--- config.mk ---
export PLATFORM = asap7
export DESIGN_NAME = display_scan
export DESIGN_NICKNAME = d
export VERILOG_FILES = /design/src/rtl/disp_pkg.sv /design/src/rtl/seg7_decode.sv /design/src/rtl/display_scan.sv
export SDC_FILE = /design/constraint.sdc
export NUM_CORES = 1
export LEC_CHECK = 0
export ABC_AREA = 1
export BUFFER_PORTS_ARGS = -buffer_cell BUFx2_ASAP7_75t_R
export CAP_MARGIN = 20
export CORE_ASPECT_RATIO = 0.75
export CORE_MARGIN = 1.2
export CORE_UTILIZATION = 24
export CORNER = TC
export CTS_BUF_LIST = BUFx16f_ASAP7_75t_R
export DETAILED_ROUTE_END_ITERATION = 8
export HOLD_SLACK_MARGIN = 10.0
export SYNTH_ARGS = -nofsm -noshare
export SYNTH_HDL_FRONTEND = slang
export SYNTH_SLANG_ARGS = --single-unit
--- constraint.sdc ---
# times in ps, capacitances in fF
create_clock -name clock -period 355 [get_ports clock]
set_clock_uncertainty 15 [all_clocks]
set_input_delay 53.25 -clock clock [delete_from_list [all_inputs] [get_ports clock]]
set_output_delay 53.25 -clock clock [all_outputs]
set_load 1 [all_outputs]
--- src/rtl/disp_pkg.sv ---
// Shared seven-segment types, constants and the BCD-to-segment mapping.
// Segment bits are logical, active-high, in {g,f,e,d,c,b,a} order.
package disp_pkg;

  typedef logic [6:0] seg7_t;

  localparam seg7_t      SEG_BLANK   = 7'h00;
  localparam seg7_t      SEG_DASH    = 7'h40;
  localparam logic [3:0] DIGIT_BLANK = 4'hF;

  // Codes 10-14 show a dash so an upstream error stays visible on the display.
  function automatic seg7_t bcd_to_seg7(input logic [3:0] digit);
    seg7_t segs;
    case (digit)
      4'd0:        segs = 7'h3F;
      4'd1:        segs = 7'h06;
      4'd2:        segs = 7'h5B;
      4'd3:        segs = 7'h4F;
      4'd4:        segs = 7'h66;
      4'd5:        segs = 7'h6D;
      4'd6:        segs = 7'h7D;
      4'd7:        segs = 7'h07;
      4'd8:        segs = 7'h7F;
      4'd9:        segs = 7'h6F;
      DIGIT_BLANK: segs = SEG_BLANK;
      default:     segs = SEG_DASH;
    endcase
    return segs;
  endfunction

endpackage

--- src/rtl/seg7_decode.sv ---
// Combinational BCD to seven-segment decoder (logical, active-high segments).
module seg7_decode
  import disp_pkg::*;
(
  input  logic [3:0] digit_i,
  output seg7_t      seg_o
);

  assign seg_o = bcd_to_seg7(digit_i);

endmodule

--- src/rtl/display_scan.sv ---
// Time-multiplexed 4-digit seven-segment scanner with per-frame digit snapshot,
// leading-zero suppression and a blank guard window at the start of each slot.
module display_scan
  import disp_pkg::*;
#(
  parameter int CLK_DIV        = 50000,
  parameter int GUARD          = 1,
  parameter int LZ_SUPPRESS    = 1,
  parameter int SEG_ACTIVE_LOW = 1,
  parameter int AN_ACTIVE_LOW  = 1
) (
  input  logic       clock,
  input  logic       reset_n,
  input  logic       enable,
  input  logic [3:0] d0,
  input  logic [3:0] d1,
  input  logic [3:0] d2,
  input  logic [3:0] d3,
  output logic [6:0] seg,
  output logic [3:0] an,
  output logic       frame_done
);

  localparam int             CW        = (CLK_DIV > 2) ? $clog2(CLK_DIV) : 1;
  localparam logic [CW-1:0]  CNT_MAX   = CW'(CLK_DIV - 1);
  localparam logic [CW-1:0]  GUARD_CNT = CW'(GUARD);
  localparam seg7_t          SEG_MASK  = (SEG_ACTIVE_LOW != 0) ? 7'h7F : 7'h00;
  localparam logic [3:0]     AN_MASK   = (AN_ACTIVE_LOW != 0) ? 4'hF : 4'h0;

  logic [CW-1:0]   cnt_q, cnt_d;
  logic [1:0]      idx_q, idx_d;
  logic [3:0][3:0] shadow_q, shadow_d;
  seg7_t           seg_q, seg_d;
  logic [3:0]      an_q, an_d;
  logic            frameDone_q, frameDone_d;

  logic            tick;
  logic            frameStart;
  logic [3:0][3:0] lzDigits;
  seg7_t           segLogic;

  assign tick       = (cnt_q == CNT_MAX);
  assign frameStart = enable && (cnt_q == '0) && (idx_q == 2'd0);

  // A zero is only suppressed when every more significant digit is already blank.
  always_comb begin
    lzDigits = {d3, d2, d1, d0};
    if (LZ_SUPPRESS != 0) begin
      if (d3 == 4'd0)                              lzDigits[3] = DIGIT_BLANK;
      if (d2 == 4'd0 && lzDigits[3] == DIGIT_BLANK) lzDigits[2] = DIGIT_BLANK;
      if (d1 == 4'd0 && lzDigits[2] == DIGIT_BLANK) lzDigits[1] = DIGIT_BLANK;
    end
  end

  seg7_decode u_decode (
    .digit_i (shadow_q[idx_q]),
    .seg_o   (segLogic)
  );

  always_comb begin
    cnt_d    = cnt_q;
    idx_d    = idx_q;
    shadow_d = shadow_q;
    if (enable) begin
      cnt_d = tick ? '0 : cnt_q + 1'b1;
      if (tick)       idx_d    = idx_q + 2'd1;
      if (frameStart) shadow_d = lzDigits;
    end
  end

  // The guard window keeps all anodes off while the previous digit's segments settle.
  always_comb begin
    seg_d       = SEG_BLANK ^ SEG_MASK;
    an_d        = AN_MASK;
    frameDone_d = enable && tick && (idx_q == 2'd3);
    if (enable && cnt_q >= GUARD_CNT) begin
      seg_d = segLogic ^ SEG_MASK;
      an_d  = (4'b0001 << idx_q) ^ AN_MASK;
    end
  end

  always_ff @(posedge clock) begin
    if (!reset_n) begin
      cnt_q       <= '0;
      idx_q       <= 2'd0;
      shadow_q    <= {4{DIGIT_BLANK}};
      seg_q       <= SEG_BLANK ^ SEG_MASK;
      an_q        <= AN_MASK;
      frameDone_q <= 1'b0;
    end else begin
      cnt_q       <= cnt_d;
      idx_q       <= idx_d;
      shadow_q    <= shadow_d;
      seg_q       <= seg_d;
      an_q        <= an_d;
      frameDone_q <= frameDone_d;
    end
  end

  assign seg        = seg_q;
  assign an         = an_q;
  assign frame_done = frameDone_q;

endmodule

--- asap7_excerpts/config.mk ---
# Excerpt of asap7/config.mk
# A value set with ?= is a default, which the design's own settings replace.
export DONT_USE_CELLS          = *x1p*_ASAP7* *xp*_ASAP7*
export DONT_USE_CELLS          += SDF* ICG*
export MIN_ROUTING_LAYER       ?= M2
export MIN_CLK_ROUTING_LAYER   ?= M4
export MAX_ROUTING_LAYER       ?= M7
--- asap7_excerpts/tech.lef ---
# Excerpt of asap7/lef/asap7_tech_1x_201209.lef
LAYER M1
  TYPE ROUTING ;
  DIRECTION VERTICAL ;
  PITCH 0.036 ;
  WIDTH 0.018 ;
END M1
LAYER M2
  TYPE ROUTING ;
  DIRECTION HORIZONTAL ;
  WIDTH 0.018 ;
  PITCH 0.045 0.036 ;
END M2
LAYER M3
  TYPE ROUTING ;
  DIRECTION VERTICAL ;
  PITCH 0.036 ;
  WIDTH 0.018 ;
END M3
LAYER M4
  TYPE ROUTING ;
  DIRECTION HORIZONTAL ;
  PITCH 0.048 ;
  WIDTH 0.024 ;
END M4
LAYER M5
  TYPE ROUTING ;
  DIRECTION VERTICAL ;
  PITCH 0.048 ;
  WIDTH 0.024 ;
END M5
LAYER M6
  TYPE ROUTING ;
  DIRECTION HORIZONTAL ;
  PITCH 0.064 ;
  WIDTH 0.032 ;
END M6
LAYER M7
  TYPE ROUTING ;
  DIRECTION VERTICAL ;
  PITCH 0.064 ;
  WIDTH 0.032 ;
  TYPE ROUTING ;
  DIRECTION VERTICAL ;
END M7
# Excerpt of asap7/lef/asap7sc7p5t_28_R_1x_220121a.lef
SITE asap7sc7p5t
  CLASS CORE ;
  SIZE 0.054 BY 0.270 ;
END asap7sc7p5t
--- asap7_excerpts/setRC.tcl ---
# Excerpt of asap7/setRC.tcl
# Resistance in kohm and capacitance in fF, per um of wire. Final timing uses extracted values instead.
set_layer_rc -layer M2 -resistance 4.62311E-02 -capacitance 1.84542E-01
set_layer_rc -layer M3 -resistance 3.63251E-02 -capacitance 1.53955E-01
set_layer_rc -layer M4 -resistance 2.03083E-02 -capacitance 1.89434E-01
set_layer_rc -layer M5 -resistance 1.93005E-02 -capacitance 1.71593E-01
set_layer_rc -layer M6 -resistance 1.18619E-02 -capacitance 1.76146E-01
set_layer_rc -layer M7 -resistance 1.25311E-02 -capacitance 1.47030E-01
set_wire_rc -signal -resistance 3.23151E-02 -capacitance 1.73323E-01
set_wire_rc -clock -resistance 5.13971E-02 -capacitance 1.44549E-01
--- asap7_excerpts/cells.lib ---
/* Excerpt of the cell library that the flow read, with its values unchanged. Cells: for some kinds
   of gate, the type with the most total area after synthesis (run 1). It also covers part of the
   worst setup path after layout (run 1). Some of that path's arcs have their delay table, with only
   the index points near the path's slews and loads. Where several tables fit an arc's edges, the
   slowest sets its delay; tables that set no delay on this path are left out. All files have the
   units and conditions of the first. Everything else is left out. */
/* asap7/lib/NLDM/asap7sc7p5t_INVBUF_RVT_TT_nldm_220122.lib.gz */
library (asap7sc7p5t_INVBUF_RVT_TT_nldm_211120) {
  delay_model : table_lookup;
  capacitive_load_unit (1,ff);
  leakage_power_unit : "1pW";
  time_unit : "1ps";
  voltage_unit : "1V";
  nom_temperature : 25;
  nom_voltage : 0.7;
  operating_conditions (PVT_0P7V_25C) {
    process : 1;
    temperature : 25;
    voltage : 0.7;
  }
  lu_table_template (delay_template_7x7_x1) {
    variable_1 : input_net_transition;
    variable_2 : total_output_net_capacitance;
  }
  cell (INVx2_ASAP7_75t_R) {
    area : 0.05832;
    pin (Y) {
      direction : output;
      function : "!A";
      timing () {
        related_pin : "A";
        timing_sense : negative_unate;
        timing_type : combinational;
        cell_fall (delay_template_7x7_x1) {
          index_1 ("40, 80, 160, 320");
          index_2 ("2.88, 5.76, 11.52");
          values ( \
            "17.2747, 24.2315, 34.7631", \
            "22.9061, 32.6405, 46.77", \
            "30.1373, 43.4081, 62.7872", \
            "38.9331, 57.5861, 84.5454" \
          );
        }
      }
    }
    pin (A) {
      direction : input;
      capacitance : 1.19281;
    }
  }
}
/* asap7/lib/NLDM/asap7sc7p5t_OA_RVT_TT_nldm_211120.lib.gz */
library (asap7sc7p5t_OA_RVT_TT_nldm_211120) {
  lu_table_template (delay_template_7x7_x1) {
    variable_1 : input_net_transition;
    variable_2 : total_output_net_capacitance;
  }
  cell (OA21x2_ASAP7_75t_R) {
    area : 0.10206;
    pin (Y) {
      direction : output;
      function : "(A1 * B) + (A2 * B)";
      timing () {
        related_pin : "A1";
        timing_sense : positive_unate;
        timing_type : combinational;
        cell_rise (delay_template_7x7_x1) {
          index_1 ("20, 40");
          index_2 ("5.76, 11.52");
          values ( \
            "35.859, 47.6353", \
            "41.488, 53.3278" \
          );
        }
      }
    }
    pin (A1) {
      direction : input;
      capacitance : 0.554684;
    }
    pin (A2) {
      direction : input;
      capacitance : 0.584891;
    }
    pin (B) {
      direction : input;
      capacitance : 0.572654;
    }
  }
  cell (OAI21x1_ASAP7_75t_R) {
    area : 0.11664;
    leakage_power () {
      value : 140.085;
    }
    pin (Y) {
      direction : output;
      function : "(!A1 * !A2) + (!B)";
      timing () {
        related_pin : "B";
        timing_sense : negative_unate;
        timing_type : combinational;
        when : "(!A1 * A2)";
        cell_fall (delay_template_7x7_x1) {
          index_1 ("40, 80, 160");
          index_2 ("0.72, 1.44");
          values ( \
            "15.9785, 19.4435", \
            "20.6534, 25.3402", \
            "26.772, 32.9743" \
          );
        }
      }
    }
    pin (A1) {
      direction : input;
      capacitance : 1.1124;
    }
    pin (A2) {
      direction : input;
      capacitance : 0.952497;
    }
    pin (B) {
      direction : input;
      capacitance : 1.25069;
    }
  }
}
/* asap7/lib/NLDM/asap7sc7p5t_SEQ_RVT_TT_nldm_220123.lib */
library (asap7sc7p5t_SEQ_RVT_TT_nldm_220123) {
  lu_table_template (delay_template_7x7) {
    variable_1 : input_net_transition;
    variable_2 : total_output_net_capacitance;
  }
  cell (DFFHQNx1_ASAP7_75t_R) {
    area : 0.2916;
    leakage_power () {
      value : 229.737;
    }
    pin (QN) {
      direction : output;
      function : "IQN";
      timing () {
        related_pin : "CLK";
        timing_sense : non_unate;
        timing_type : rising_edge;
        cell_rise (delay_template_7x7) {
          index_1 ("10, 20");
          index_2 ("5.76, 11.52, 23.04");
          values ( \
            "74.7336, 98.3684, 144.016", \
            "77.9935, 101.628, 147.28" \
          );
        }
      }
    }
    pin (CLK) {
      direction : input;
      capacitance : 0.474736;
    }
    pin (D) {
      direction : input;
      capacitance : 0.558822;
    }
    ff (IQN,IQNN) {
      clocked_on : "CLK";
      next_state : "!D";
    }
  }
}
/* asap7/lib/NLDM/asap7sc7p5t_SIMPLE_RVT_TT_nldm_211120.lib.gz */
library (asap7sc7p5t_SIMPLE_RVT_TT_nldm_211120) {
  lu_table_template (delay_template_7x7_x1) {
    variable_1 : input_net_transition;
    variable_2 : total_output_net_capacitance;
  }
  cell (AND3x1_ASAP7_75t_R) {
    area : 0.08748;
    pin (Y) {
      direction : output;
      function : "(A * B * C)";
      timing () {
        related_pin : "B";
        timing_sense : positive_unate;
        timing_type : combinational;
        cell_fall (delay_template_7x7_x1) {
          index_1 ("40, 80");
          index_2 ("0.72, 1.44, 2.88");
          values ( \
            "24.8667, 27.6454, 32.6509", \
            "31.8246, 34.7575, 39.8673" \
          );
        }
      }
    }
    pin (A) {
      direction : input;
      capacitance : 0.589755;
    }
    pin (B) {
      direction : input;
      capacitance : 0.553015;
    }
    pin (C) {
      direction : input;
      capacitance : 0.55229;
    }
  }
  cell (NAND2x1_ASAP7_75t_R) {
    area : 0.08748;
    leakage_power () {
      value : 91.2355;
    }
    pin (Y) {
      direction : output;
      function : "(!A) + (!B)";
    }
    pin (A) {
      direction : input;
      capacitance : 0.990183;
    }
    pin (B) {
      direction : input;
      capacitance : 0.990331;
    }
  }
  cell (NOR2x2_ASAP7_75t_R) {
    area : 0.1458;
    pin (Y) {
      direction : output;
      function : "(!A * !B)";
      timing () {
        related_pin : "B";
        timing_sense : negative_unate;
        timing_type : combinational;
        cell_rise (delay_template_7x7_x1) {
          index_1 ("40, 80, 160");
          index_2 ("1.44, 2.88, 5.76");
          values ( \
            "15.8227, 20.4957, 27.949", \
            "20.1114, 26.5314, 36.6688", \
            "25.5267, 34.1195, 47.5992" \
          );
        }
      }
    }
    pin (A) {
      direction : input;
      capacitance : 1.93079;
    }
    pin (B) {
      direction : input;
      capacitance : 2.05083;
    }
  }
  cell (OR4x1_ASAP7_75t_R) {
    area : 0.10206;
    pin (Y) {
      direction : output;
      function : "(A) + (B) + (C) + (D)";
      timing () {
        related_pin : "A";
        timing_sense : positive_unate;
        timing_type : combinational;
        cell_fall (delay_template_7x7_x1) {
          index_1 ("5, 10, 20");
          index_2 ("5.76, 11.52");
          values ( \
            "53.4668, 73.1916", \
            "54.2586, 73.9771", \
            "56.5837, 76.3293" \
          );
        }
      }
    }
    pin (A) {
      direction : input;
      capacitance : 0.596175;
    }
    pin (B) {
      direction : input;
      capacitance : 0.551855;
    }
    pin (C) {
      direction : input;
      capacitance : 0.547777;
    }
    pin (D) {
      direction : input;
      capacitance : 0.567232;
    }
  }
}
### The excerpt's cells in the synthesized netlist (run 1)

Instances and area:

| cell | number | area (µm²) |
|---|---|---|
| DFFHQNx1 | 46 | 13.414 |
| OAI21x1 | 24 | 2.799 |
| NAND2x1 | 28 | 2.449 |
| AND3x1 | 14 | 1.225 |
| OA21x2 | 10 | 1.021 |
| OR4x1 | 4 | 0.408 |
| NOR2x2 | 2 | 0.292 |
| INVx2 | 2 | 0.117 |
| other types (22) | 182 | 16.053 |
| total | 312 | 37.777 |

### Slew, load and delay along the final worst setup path (run 1)

Loads are pin plus wire capacitance. Wire resistance can move a delay away from a plain table lookup.

| start of the path | value |
|---|---|
| kind | reg2reg |
| launch clock arrival | 41.0 ps |

Arcs:

| cell | arc | edges | wire delay to the input (ps) | input slew (ps) | load (fF) | cell delay (ps) |
|---|---|---|---|---|---|---|
| DFFHQNx1 | CLK -> QN | rise -> rise | 0.0 | 11.9 | 10.56 | 94.6 |
| INVx2 | A -> Y | rise -> fall | 0.9 | 105.5 | 5.31 | 34.1 |
| AND3x1 | B -> Y | fall -> fall | 0.5 | 41.8 | 0.66 | 24.9 |
| OR4x1 | A -> Y | fall -> fall | 0.1 | 8.7 | 9.62 | 66.2 |
| NOR2x2 | B -> Y | fall -> rise | 1.5 | 77.8 | 1.63 | 20.7 |
| OA21x2 | A1 -> Y | rise -> rise | 0.1 | 25.7 | 8.39 | 42.4 |
| OAI21x1 | B -> Y | rise -> fall | 1.1 | 43.8 | 0.69 | 16.3 |

| end of the path | value |
|---|---|
| arrival time | 344.4 ps |
| required time | 374.1 ps |
| setup slack | 29.7 ps |

==> results of run 1 <==
registers in the layout, indices dropped and copies added (netlist names):
| register | count |
|---|---|
| seg | 7 |
| an | 4 |
| cnt_q | 16 |
| frame_done | 1 |
| shadow_q | 16 |
| idx_q | 2 |
power by group:
part | leakage (µW) | switching, µW | internal, µW | total (µW)
combinational | 0.0246 | 32.2 | 20.9 | 53.1
clock | 0.00366 | 63.7 | 137 | 200
sequential | 0.0100 | 4.40 | 164 | 169
total | 0.0383 | 100 | 322 | 422
cell type report:
| cell class | count | area, µm² | area share [%] |
|---|---|---|---|
| multi-input cells | 198 | 20.5 | 46.7 |
| flip-flops and latches | 46 | 13.4 | 30.6 |
| repair buffers | 36 | 2.77 | 6.31 |
| inverters | 57 | 2.60 | 5.91 |
| well taps | 78 | 2.27 | 5.18 |
| clock buffers | 7 | 2.25 | 5.12 |
| clock inverters | 1 | 0.0729 | 0.166 |
synth_stat cells, drive strengths merged:
| master | count |
|---|---|
| XOR2 | 2 |
| AND4 | 5 |
| AOI211 | 2 |
| OA211 | 1 |
| BUF | 11 |
| AND3 | 14 |
| OR3 | 10 |
| OR2 | 1 |
| NOR3 | 2 |
| NAND2 | 33 |
| OA21 | 10 |
| AOI22 | 4 |
| DFFHQN | 46 |
| NAND3 | 5 |
| AND2 | 11 |
| OR4 | 4 |
| OAI22 | 1 |
| INV | 57 |
| AOI21 | 18 |
| NOR2 | 30 |
| AO21 | 21 |
| OAI21 | 24 |
critical path, cell delays in order, from the launching register on:
cell	delay (ps)
DFFHQNx1	95
INVx2	34
AND3x1	25
OR4x1	66
NOR2x2	21
OA21x2	42
OAI21x1	16
logic make-up (layout without fill, tap and decap cells):
group                     Yosys count  count (layout)  share of synthesized area (%)
and+or+nand+nor                   115             115                           29.8
AOI/OAI and AO/OA                  81              81                           23.7
buffers and inverters              68             101                           10.2
DFF                                46              46                           35.5
xor gates and xnor gates            2               2                          0.849
stage by stage:
step	hold WS [ps]	power, µW	std cells	setup WS (ps)	instance area [µm²]
floorplan	35.0	216	312	78.2	37.8
global placement	37.2	226	415	37.6	41.6
detailed placement	37.7	226	415	32.6	41.6
CTS	17.4	424	423	31.5	43.9
global route	18.8	433	423	18.6	43.9
finish	18.2	422	423	29.7	43.9
routing by layer:
metal | track usage (%) | vias up | share of wire, %
M1 | - | 1068 | -
M2 | 10.9 | 1321 | 52
M3 | 5.56 | 96 | 37
M4 | 1.37 | 18 | 7.9
M5 | 1.38 | 0 | 3.0
M6 | 0 | 0 | 0
M7 | 0 | - | 0
how the worst min path moves through the flow:
stage	endpoint	depth (start not counted)
2_1_floorplan	shadow_q[0]	1
3_3_place_gp	shadow_q[1]	1
3_5_place_dp	shadow_q[1]	1
4_1_cts	shadow_q[5]	3
5_1_grt	shadow_q[5]	3
6_report	shadow_q[5]	3
==> results.sh, run 1 <==
export IMPL_drv_slew=0
export IMPL_drive_gt1_share_pct=23.2
export IMPL_crit_reg2reg_launch="idx_q[0]"
export IMPL_ir_drop_v=0.00269
export IMPL_synthCells=312
export IMPL_drt_iter0_markers=82
export IMPL_clock_latency_ps=42
export IMPL_reg2regPathDepth=6
export IMPL_final_hold_viol_count=0
export IMPL_initial_utilization_pct=24.9
export IMPL_clockBufferDepth=2
export IMPL_io_buffers=30
export IMPL_ys_seq_area_share_pct=35.5
export IMPL_cts_tree="done"
export IMPL_cp_data_required_time_ps=374
export IMPL_dieArea_um2=224
export IMPL_cp_end_kind="flop"
export IMPL_diodes=0
export IMPL_post_cts_setup_buffer_count=0
export IMPL_power_leakage_uw=0.0383
export IMPL_nNetsFinal=363
export IMPL_drv_cap=0
export IMPL_synth_top_area_share_pct=35.5
export IMPL_cts_hold_buf=0
export IMPL_crit_start="idx_q[0]"
export IMPL_synth_distinct_cells=30
export IMPL_hold_path_class="in -> reg"
export IMPL_cts_made_buffers=5
export IMPL_gp_congestion=0.541
export IMPL_grt_pass1_wl_um=1130
export IMPL_area_growth_pct=16.2
export IMPL_crit_end="seg[1]"
export IMPL_tightestPinTransition_ps=106
export IMPL_clk_pin_slew_ps=13
export IMPL_io_pins=31
export IMPL_die_h_um=13.3
export IMPL_ys_ff_latch=46
export IMPL_wirelength_um=675
export IMPL_cts_resized=0
export IMPL_h_tree_depth=2
export IMPL_cellPowerDensity_nw_per_um2=9620
export IMPL_yosys_area_top_type="DFFHQNx1"
export IMPL_fmax_ghz=3.07
export IMPL_fin_crit_sh_pct=91.6
export IMPL_grt_ovfl_total=0
export IMPL_arrival_ps=344
export IMPL_layout_common_cells="INVx1 (54), DFFHQNx1 (46), BUFx2 (30)"
export IMPL_ant_nets=0
export IMPL_synth_fp_nets=331
export IMPL_ys_warn_count=1
export IMPL_slew_limit_headroom_pct=67.0
export IMPL_rows=39
export IMPL_critical_path_class="reg -> reg"
export IMPL_drt_m2_wl_um=353
export IMPL_finalSetupViolations=0
export IMPL_final_setup_tns_ps=0
export IMPL_drtPass1Iterations=2
export IMPL_wl_m3_um=248
export IMPL_viasPerCell=5.92
export IMPL_rsz0062_at_grt="false"
export IMPL_cts_root_buf="BUFx16f"
export IMPL_syn_area_um2=37.8
export IMPL_layout_commonest_cell="INVx1"
export IMPL_vias=2503
export IMPL_status="finished, final reports clean"
export IMPL_drc=0
export IMPL_ys_top_cells_by_area="DFFHQNx1 (36%), OAI21x1 (7.4%), NAND2x1 (6.5%)"
export IMPL_reg2reg_slack_ps=30
export IMPL_path_max_fanout=10
export IMPL_timing_rr_end="seg[1]"
export IMPL_grt_max_degree=21
export IMPL_avgSynthCellArea_um2=0.121
export IMPL_grt_usage_pct=3.86
export IMPL_fin_util_pct=28.9
export IMPL_layout_min_cycle_time_ps=325
export IMPL_hold_start="d1[1]"
export IMPL_grt_pass1_vias=2336
export IMPL_fill_cells=706
export IMPL_m4_length_um=53
export IMPL_wl_per_cell_um=1.60
export IMPL_startpoint_type="flop"
export IMPL_coreArea_um2=152
export IMPL_dp_hpwl_um=548
export IMPL_clock_sink_count=46
export IMPL_die_x_um=16.9
No activity file was read; power rests on OpenSTA's default activity.
==> inputs of run 2 (changes only) <==
--- a/config.mk
+++ b/config.mk
@@ -8,7 +8,6 @@
 export ABC_AREA = 1
 export BUFFER_PORTS_ARGS = -buffer_cell BUFx2_ASAP7_75t_R
 export CAP_MARGIN = 20
-export CORE_ASPECT_RATIO = 0.75
 export CORE_MARGIN = 1.2
 export CORE_UTILIZATION = 24
 export CORNER = TC
@@ -17,4 +16,6 @@
 export HOLD_SLACK_MARGIN = 10.0
 export SYNTH_ARGS = -nofsm -noshare
 export SYNTH_HDL_FRONTEND = slang
+export SYNTH_HIERARCHICAL = 1
+export SYNTH_MINIMUM_KEEP_SIZE = 0
 export SYNTH_SLANG_ARGS = --single-unit
==> run 2 against run 1 <==
Compared with the run above:
- core utilization decreased by 0.60 points
- clock power is 22% lower
- wire length decreased by 8.1%
- sequential power about the same
- power fell by 9.3%
- area after synthesis is 1.4% higher
- register-to-register slack better by 4 ps
- final area up 0.80%
- clock-buffer cell count decreased by 2
==> results.sh, run 2 <==
export IMPL_cts_root_buf="BUFx16f"
export IMPL_grt_pass1_vias=2345
export IMPL_fmax_ghz=3.11
export IMPL_grt_max_degree=19
export IMPL_gp_congestion=0.519
export IMPL_layout_common_cells="INVx1 (57), DFFHQNx1 (46), NAND2x1 (38)"
export IMPL_clock_sink_count=46
export IMPL_tightestPinTransition_ps=76.9
export IMPL_p_int_uw=287
export IMPL_final_setup_tns_ps=0
export IMPL_use_m3_pct=6.61
export IMPL_fin_crit_sh_pct=90.4
export IMPL_ys_ff_latch=46
export IMPL_fin_util_pct=28.3
export IMPL_whs_path_depth=3
export IMPL_crit_start="idx_q[1]"
export IMPL_synth_top_area_share_pct=35.0
export IMPL_h_tree_depth=2
export IMPL_grt_ovfl_total=0
export IMPL_slew_limit_headroom_pct=76.0
export IMPL_grtUsagem4_pct=1.39
export IMPL_ys_seq_area_share_pct=35.0
export IMPL_yosys_area_top_type="DFFHQNx1"
export IMPL_rsz0062_at_grt="false"
export IMPL_m4_length_um=42
export IMPL_coreArea_um2=156
export IMPL_crit_end="seg[3]"
export IMPL_drc=0
export IMPL_power_leakage_uw=0.0366
export IMPL_drv_slew=0
export IMPL_layout_min_cycle_time_ps=321
export IMPL_ir_drop_v=0.00356
export IMPL_rows=46
export IMPL_layout_commonest_cell="INVx1"
export IMPL_synth_distinct_cells=35
export IMPL_comb_power_share_pct=15.2
export IMPL_cp_end_kind="flop"
export IMPL_fill_cells=709
export IMPL_final_hold_viol_count=0
export IMPL_die_x_um=15.0
export IMPL_clk_pin_slew_ps=11
export IMPL_wl_per_cell_um=1.43
export IMPL_power_share_clock_pct=40.8
export IMPL_wirelength_um=620
export IMPL_hold_path_class="in -> reg"
export IMPL_synth_common_cells="INVx1 (57), DFFHQNx1 (46), NAND2x1 (38)"
export IMPL_status="finished, final reports clean"
export IMPL_drt_iter0_markers=47
export IMPL_nNetsFinal=360
export IMPL_cp_data_required_time_ps=366
export IMPL_ys_warn_count=33
export IMPL_clockBufferDepth=2
export IMPL_drt_m2_wl_um=268
export IMPL_cts_resized=0
export IMPL_vias=2460
export IMPL_timing_rr_end="seg[3]"
export IMPL_synth_fp_nets=327
export IMPL_dieArea_um2=226
export IMPL_seq_power_share_pct=43.9
export IMPL_synthCells=308
export IMPL_p_switching_uw=96.2
export IMPL_cts_tree="done"
export IMPL_clock_latency_ps=41
export IMPL_critical_path_class="reg -> reg"
export IMPL_wl_m3_um=283
export IMPL_startpoint_type="flop"
export IMPL_ys_top_cells_by_area="DFFHQNx1 (35%), NAND2x1 (8.7%), INVx1 (6.5%)"
export IMPL_dp_hpwl_um=511
export IMPL_syn_area_um2=38.3
export IMPL_reg2reg_slack_ps=34
export IMPL_area_growth_pct=15.5
export IMPL_ant_nets=0
export IMPL_ys_flop_type="DFFHQNx1"
export IMPL_die_h_um=15.0
export IMPL_cts_made_buffers=5
export IMPL_finalSetupViolations=0
export IMPL_path_max_fanout=6
export IMPL_reg2regPathDepth=9
export IMPL_use_m2_pct=7.81
export IMPL_arrival_ps=332
export IMPL_cellPowerDensity_nw_per_um2=8660
export IMPL_diodes=0
export IMPL_ys_async_sr_fraction_pct=0
export IMPL_cts_hold_buf=0
export IMPL_avgSynthCellArea_um2=0.124
export IMPL_grt_pass1_wl_um=1050
export IMPL_crit_reg2reg_launch="idx_q[1]"
export IMPL_swShare_pct=25.1
export IMPL_io_pins=31
export IMPL_drtPass1Iterations=4
export IMPL_grt_usage_pct=3.51
export IMPL_viasPerCell=5.68
export IMPL_initial_utilization_pct=24.5
export IMPL_drive_gt1_share_pct=26.1
export IMPL_synth_most_common_cell="INVx1"
export IMPL_post_cts_setup_buffer_count=0
export IMPL_io_buffers=30
export IMPL_busiest_layer="M2"
export IMPL_drv_cap=0
-- run 2: layer usage --
metal  share of wire, %  vias up
M5                  4.2        0
M3                   46       76
M1                    -     1053
M2                   43     1308
M7                    0        -
M4                  6.8       23
M6                    0        0
-- run 2: cells by family (layout without fill, tap and decap cells) --
| group | Yosys count | in the layout | synth area share [%] |
|---|---|---|---|
| flip-flops | 46 | 46 | 35.0 |
| AND/OR/NAND/NOR | 122 | 122 | 33.5 |
| XOR/XNOR | 2 | 2 | 0.837 |
| buffers and inverters | 73 | 106 | 10.8 |
| AO/OA/AOI/OAI | 65 | 65 | 19.9 |
-- run 2: worst min path at each step --
| stage | startpoint | endpoint | slack, ps |
|---|---|---|---|
| floorplan | d1[0] | shadow_q[4] | 43 |
| global placement | shadow_q[1] | shadow_q[1] | 53 |
| detailed placement | shadow_q[9] | shadow_q[9] | 53 |
| CTS | d1[1] | shadow_q[5] | 19 |
| global route | d1[1] | shadow_q[5] | 20 |
| finish | d1[1] | shadow_q[5] | 20 |
-- run 2: through the flow --
step	setup WS (ps)	hold slack, ps	instance area (µm²)	cells	power (µW)
after floorplan	47.2	42.9	38.3	308	223
after global placement	35.7	53.0	42.5	426	230
after detailed placement	29.0	52.6	42.5	426	231
after CTS	31.6	18.6	44.2	433	387
after global routing	19.8	19.6	44.2	433	394
final	34.0	19.7	44.2	433	383
-- run 2: final cells by class --
class,count,area [µm²],area share (%)
inverter,62,2.86,6.46
multi-input combinational,189,20.8,46.9
sequential,46,13.4,30.3
clock inverter,2,0.117,0.264
tap,92,2.68,6.06
clock buffer,5,1.60,3.63
timing repair buffer,37,2.80,6.33
-- run 2: power by group through the flow --
stage	Sequential, µW	Clock (µW)	Combinational [µW]
final	168	156	58.3
after detailed placement	172	0	58.9
after floorplan	171	0	51.9
after CTS	168	159	59.0
after global placement	172	0	58.4
after global routing	169	164	61.9
-- run 2: critical path, stage by stage, from the launching register on --
cell and delay (ps):
DFFHQNx1 61, INVx1 34, NOR2x1 29, AO22x1 33, AO221x1 51, INVx1 27
NOR2x1 15, NOR2x1 14, AOI21x1 13, NAND2x1 14
